==> src/rtl/svc_rv_muldiv.sv <==
// RV32M/Zmmul execute unit: multi-cycle multiplier plus an optional restoring divider.
// Define SVC_RV_MULDIV_DIV_EN to build DIV/DIVU/REM/REMU; without it those ops return out_illegal=1.

module svc_rv_muldiv #(
    parameter int XLEN       = 32,
    parameter int MUL_STAGES = 2
) (
    input  logic            clk,
    input  logic            rst_n,
    input  logic            in_valid,
    output logic            in_ready,
    input  logic [2:0]      in_op,
    input  logic [XLEN-1:0] in_rs1,
    input  logic [XLEN-1:0] in_rs2,
    input  logic            flush,
    output logic            out_valid,
    input  logic            out_ready,
    output logic [XLEN-1:0] out_result,
    output logic            out_illegal
);
    localparam int CW = $clog2(XLEN);

    // Handshakes: a transfer happens on a rising edge where valid && ready; valid never
    // waits on ready, and the payload stays stable while valid && !ready.
    typedef enum logic [2:0] {S_IDLE, S_MUL, S_DIV, S_FIX, S_DONE} state_t;

    state_t            state, state_nxt;
    logic [CW-1:0]     cnt;
    logic              accept;
    logic              a_sgn, b_sgn;
    logic              mul_hi_q;
    logic [XLEN:0]     mul_a, mul_b;
    logic [2*XLEN-1:0] prod;
    logic [XLEN-1:0]   mul_res;

    assign accept = in_valid && in_ready && !flush;
    assign a_sgn  = (in_op[1:0] == 2'b01) || (in_op[1:0] == 2'b10);
    assign b_sgn  = (in_op[1:0] == 2'b01);

    // Operands carry one extension bit; widening to 2*XLEN keeps the low product bits exact.
    assign prod    = {{(XLEN-1){mul_a[XLEN]}}, mul_a} * {{(XLEN-1){mul_b[XLEN]}}, mul_b};
    assign mul_res = mul_hi_q ? prod[2*XLEN-1:XLEN] : prod[XLEN-1:0];

`ifdef SVC_RV_MULDIV_DIV_EN
    logic [XLEN-1:0] quo, rem, dvs;
    logic            q_neg, r_neg, rem_sel;
    logic            div_signed, a_neg, b_neg, div_zero, div_ovf, special;
    logic [XLEN-1:0] a_mag, b_mag, special_res, quo_fix, rem_fix;
    logic [XLEN:0]   r_sh, diff;

    always_comb begin
        div_signed  = !in_op[0];
        a_neg       = div_signed && in_rs1[XLEN-1];
        b_neg       = div_signed && in_rs2[XLEN-1];
        a_mag       = a_neg ? -in_rs1 : in_rs1;
        b_mag       = b_neg ? -in_rs2 : in_rs2;
        div_zero    = (in_rs2 == '0);
        div_ovf     = div_signed && (in_rs1 == {1'b1, {(XLEN-1){1'b0}}}) && (&in_rs2);
        special     = div_zero || div_ovf;
        special_res = div_zero ? (in_op[1] ? in_rs1 : '1) : (in_op[1] ? '0 : in_rs1);
        // diff[XLEN] set means the shifted remainder is below the divisor (borrow).
        r_sh        = {rem, quo[XLEN-1]};
        diff        = r_sh - {1'b0, dvs};
        quo_fix     = q_neg ? -quo : quo;
        rem_fix     = r_neg ? -rem : rem;
    end
`endif

    always_ff @(posedge clk or negedge rst_n) begin
        if (!rst_n) state <= S_IDLE;
        else        state <= state_nxt;
    end

    always_comb begin
        state_nxt = state;
        case (state)
            S_IDLE: if (in_valid) begin
`ifdef SVC_RV_MULDIV_DIV_EN
                state_nxt = !in_op[2] ? S_MUL : (special ? S_DONE : S_DIV);
`else
                state_nxt = !in_op[2] ? S_MUL : S_DONE;
`endif
            end
            S_MUL:  if (cnt == '0) state_nxt = S_DONE;
`ifdef SVC_RV_MULDIV_DIV_EN
            S_DIV:  if (cnt == '0) state_nxt = S_FIX;
            S_FIX:  state_nxt = S_DONE;
`endif
            S_DONE: if (out_ready) state_nxt = S_IDLE;
            default: state_nxt = S_IDLE;
        endcase
        if (flush) state_nxt = S_IDLE;
    end

    always_comb begin
        in_ready  = (state == S_IDLE);
        out_valid = (state == S_DONE);
    end

    always_ff @(posedge clk or negedge rst_n) begin
        if (!rst_n) begin
            cnt         <= '0;
            mul_hi_q    <= 1'b0;
            mul_a       <= '0;
            mul_b       <= '0;
            out_result  <= '0;
            out_illegal <= 1'b0;
`ifdef SVC_RV_MULDIV_DIV_EN
            quo         <= '0;
            rem         <= '0;
            dvs         <= '0;
            q_neg       <= 1'b0;
            r_neg       <= 1'b0;
            rem_sel     <= 1'b0;
`endif
        end else if (accept) begin
            mul_hi_q    <= (in_op[1:0] != 2'b00);
            mul_a       <= {a_sgn & in_rs1[XLEN-1], in_rs1};
            mul_b       <= {b_sgn & in_rs2[XLEN-1], in_rs2};
            out_illegal <= 1'b0;
            if (!in_op[2]) begin
                cnt <= CW'(MUL_STAGES - 1);
            end else begin
`ifdef SVC_RV_MULDIV_DIV_EN
                rem_sel <= in_op[1];
                if (special) begin
                    out_result <= special_res;
                end else begin
                    quo   <= a_mag;
                    rem   <= '0;
                    dvs   <= b_mag;
                    q_neg <= a_neg ^ b_neg;
                    r_neg <= a_neg;
                    cnt   <= CW'(XLEN - 1);
                end
`else
                out_result  <= '0;
                out_illegal <= 1'b1;
`endif
            end
        end else if (flush) begin
            cnt <= '0;
        end else begin
            case (state)
                S_MUL: begin
                    if (cnt == '0) out_result <= mul_res;
                    else           cnt <= cnt - CW'(1);
                end
`ifdef SVC_RV_MULDIV_DIV_EN
                S_DIV: begin
                    rem <= diff[XLEN] ? r_sh[XLEN-1:0] : diff[XLEN-1:0];
                    quo <= {quo[XLEN-2:0], ~diff[XLEN]};
                    if (cnt != '0) cnt <= cnt - CW'(1);
                end
                S_FIX: out_result <= rem_sel ? rem_fix : quo_fix;
`endif
                default: ;
            endcase
        end
    end

endmodule

==> config.mk <==
export PLATFORM = asap7
export DESIGN_NAME = svc_rv_muldiv
export DESIGN_NICKNAME = d
export VERILOG_FILES = /design/src/rtl/svc_rv_muldiv.sv
export SDC_FILE = /design/constraint.sdc
export NUM_CORES = 2
export LEC_CHECK = 0
export BUFFER_PORTS_ARGS = -buffer_cell BUFx3_ASAP7_75t_R
export CORE_MARGIN = 1
export CORE_UTILIZATION = 45
export CORNER = TC
export CTS_CLUSTER_DIAMETER = 5
export DETAILED_ROUTE_END_ITERATION = 10
export PLACE_DENSITY_LB_ADDON = 0.05
export RECOVER_POWER = 25
export SYNTH_ARGS = -nofsm -noshare
export SYNTH_HDL_FRONTEND = slang
export SYNTH_SLANG_ARGS = --single-unit
==> constraint.sdc <==
# times in ps, capacitances in fF
create_clock -name clk -period 1120 [get_ports clk]
set_input_delay 56 -clock clk [delete_from_list [all_inputs] [get_ports clk]]
set_output_delay 56 -clock clk [all_outputs]
set_load 2 [all_outputs]
==> key figures <==
Timing
  – Worst Slack Setup Final: 29.69 ps
  – Fin crit period: 1090 ps
  – Hold violation count in the final report: 0
  – Final worst-path cycle share: 97.35%
  – Setup TNS: 0 ps
  – Pins over their slew limit: 30
  – Worst Clk Skew: 5.895 ps
  – Slew Limit Headroom: -3.629%
  – Worst Tran Pin Value: 331.6 ps
  – F_max: 917.2 MHz
  – Final-report setup violation count: 0
  – RSZ-0062 raised after global routing: true

Route
  – TritonRoute pass-1 iters: 4
  – Routed Antenna Nets: 0
  – Via-to-Cell Ratio: 6.677
  – Via count: 43.69k
  – M2 wire length: 6410 um
  – M4 WL: 1629 um
  – M3 WL: 7644 um
  – Final WL: 15770 um
  – Residual DRC: 0
  – DRT iter0 DRCs: 1016
  – WL per Instance: 2.411 um

Floorplanning
  – Die height: 38.96 um
  – Row count: 136
  – Die W: 38.96 um
  – IO Pins: 107
  – Core footprint: 1356 um^2
  – Die area: 1518 um^2
  – Initial Utilization: 45.33%

Cells and area
  – Most common cell after layout, fill and taps aside: INVx1
  – Fin nets: 7347
  – Post-layout util: 49.03%
  – Share of post-route cells with drive strength above 1: 22.41%
  – Commonest non-fill, non-tap cells in the layout: INVx1, NOR2x1, FAx1
  – Inserted Diodes: 0
  – Area grow syn2layout: 8.162%

Clocking
  – Clk sinks: 107
  – Root Driver: BUFx8
  – Depth of the CTS H-tree: 3
  – TritonCTS Buffers: 9
  – CTS tree: done
  – Clock latency on the worst-skew pair: 68 ps
  – Clk buf depth: 2
  – Clk pin slew, worst setup/hold paths: 25 ps

Logic synthesis
  – Yosys warning total: 1
  – Seq/Total Area, Yosys: 6.597%
  – Post-Syn Area per Cell: 0.1049 um^2
  – Synthesized area: 614.9 um^2
  – Top_reg_cell synth: DFFASRHQNx1
  – Syn Inst Count: 5863
  – Distinct cells, synth: 36
  – Synth top area share: 35.79%
  – Post-synthesis async set-or-reset flop share: 100.0%
  – Area leader, netlist: FAx1
  – Top cells by area, synth: FAx1, NOR2x1, INVx1, DFFASRHQNx1, XNOR2x2
  – #FFs+latches synth: 107

Min path
  – Hold Crit Depth: 2
  – Tightest Hold Check Type: primary input to register
  – Worst Hold Path EP: mul_a[19]$_DFFE_PN0P_
  – Hold Path Origin: in_rs1[19]

Worst setup path
  – CP max stage delay: 100 ps
  – Reg2Reg Setup Slack: 30 ps
  – Reg2Reg Capture Point: out_result[24]$_DFFE_PN0P_
  – R2R cell count: 28
  – CP endpoint kind: register
  – Critical path fanouts, max: 25
  – Crit path top cell by count: FAx1
  – Worst R2R Start: mul_a[1]$_DFFE_PN0P_
  – Crit path launch type: register
  – Worst path slowest cell: FAx1
  – Crit path DAT: 1153 ps
  – CP Class: register to register
  – Critical Path RT: 1183 ps

Placement
  – Routability cong.: 0.6013
  – Hpwl dp: 13390 um
  – Pre-CTS setup slack: -18.89 ps
  – PortBufs: 106

Run
  – Max-cap viol count: 0

GRT
  – Total Routing Usage GR: 12.54%
  – Largest net degree at the start of global routing: 79
  – Vias in the first global route: 40.86k
  – Overflow after GRT: 0
  – First-pass GRT wire length: 23860 um

Status
  – Status: finished, violations left
  – Failing checks: slew limit
[cells in the mapped netlist (54+ instances only)]
| cell | number |
|---|---|
| MAJx2 | 87 |
| XNOR2x2 | 188 |
| AND2x2 | 114 |
| OA21x2 | 89 |
| OR2x2 | 172 |
| FAx1 | 1078 |
| OR3x1 | 55 |
| INVx1 | 1969 |
| NOR2x1 | 1125 |
| AND3x1 | 54 |
| AO21x1 | 153 |
| BUFx2 | 300 |
| NAND2x1 | 73 |
| XOR2x2 | 148 |
| DFFASRHQNx1 | 107 |
[logic make-up (layout without fill, tap and decap cells)]
group | after synthesis | in the layout | synth area share, %
buffers and inverters | 2274 | 2507 | 17.63
and+or+nand+nor | 1613 | 1613 | 23.02
adders and majority gates | 1165 | 1165 | 37.64
AOI/OAI and AO/OA | 361 | 361 | 6.160
xor gates and xnor gates | 342 | 342 | 8.935
DFF | 107 | 107 | 6.597
other | 1 | 107 | 0.007114
[metrics by stage]
| step | cells | hold slack [ps] | instance area, um^2 |
|---|---|---|---|
| global route | 6543 | 1.388 | 665.1 |
| floorplan | 5969 | 34.84 | 619.7 |
| global placement | 6354 | 64.13 | 644.5 |
| detailed placement | 6354 | 64.47 | 644.5 |
| CTS | 6410 | 0.6760 | 650.9 |
| finish | 6543 | 7.912 | 665.1 |
[timing repair]
item / in CTS / in global routing
gates resized for setup: 0 / 50
hold endpoints to repair: 31 / 0
hold buffers: 31 / 0
gates cloned: 0 / 8
pin swaps: 6 / 104
endpoints found under the setup margin: 6 / 25
setup buffers: 9 / 125
[worst max-delay path: cells and delay by family (launching register included)]
| kind | cells | cell delay (ps) |
|---|---|---|
| adder cells (fa/ha/maj) | 7 | 428 |
| AO/OA/AOI/OAI | 7 | 193 |
| buffers and inverters | 8 | 175 |
| AND/OR/NAND/NOR | 4 | 126 |
| XOR/XNOR | 2 | 68 |
| flip-flops | 1 | 63 |
[cell type report]
cell class                 instances  area [um^2]
clock inverter                     7        1.779
multi-input combinational       3481        466.3
tie                              107        4.680
inverter                        1969        86.23
clock buffer                       9        1.575
tap                              341        9.944
fill                            8070        691.2
sequential                       107        40.56
timing repair buffer             522        54.03
[flip-flops by register name (all words and copies together), names as in the netlist]
signal,cells
mul_hi_q,1
cnt,5
out_result,32
mul_b,33
state,2
mul_a,33
out_illegal,1
[worst max-delay path by stage]
stage               slack [ps]  depth (start not counted)                    endpoint                   from
CTS                          3                         27  out_result[24]$_DFFE_PN0P_   mul_b[5]$_DFFE_PN0P_
detailed placement         -19                         31  out_result[24]$_DFFE_PN0P_   mul_b[2]$_DFFE_PN0P_
floorplan                   -2                         25  out_result[26]$_DFFE_PN0P_   mul_b[7]$_DFFE_PN0P_
finish                      30                         28  out_result[24]$_DFFE_PN0P_   mul_a[1]$_DFFE_PN0P_
global route                -6                         25  out_result[26]$_DFFE_PN0P_  mul_a[31]$_DFFE_PN0P_
global placement            -8                         30  out_result[24]$_DFFE_PN0P_   mul_b[2]$_DFFE_PN0P_
[metal layers]
| layer | share of wire [%] | track usage [%] |
|---|---|---|
| M2 | 41 | 33.60 |
| M3 | 48 | 24.46 |
| M4 | 10 | 2.780 |
| M5 | 0.57 | 0.6127 |
| M6 | 0 | 0 |
| M7 | 0 | 0 |
Power is not shown: default switching activity piles up to over one toggle a cycle in this logic, so the estimate is an artifact.
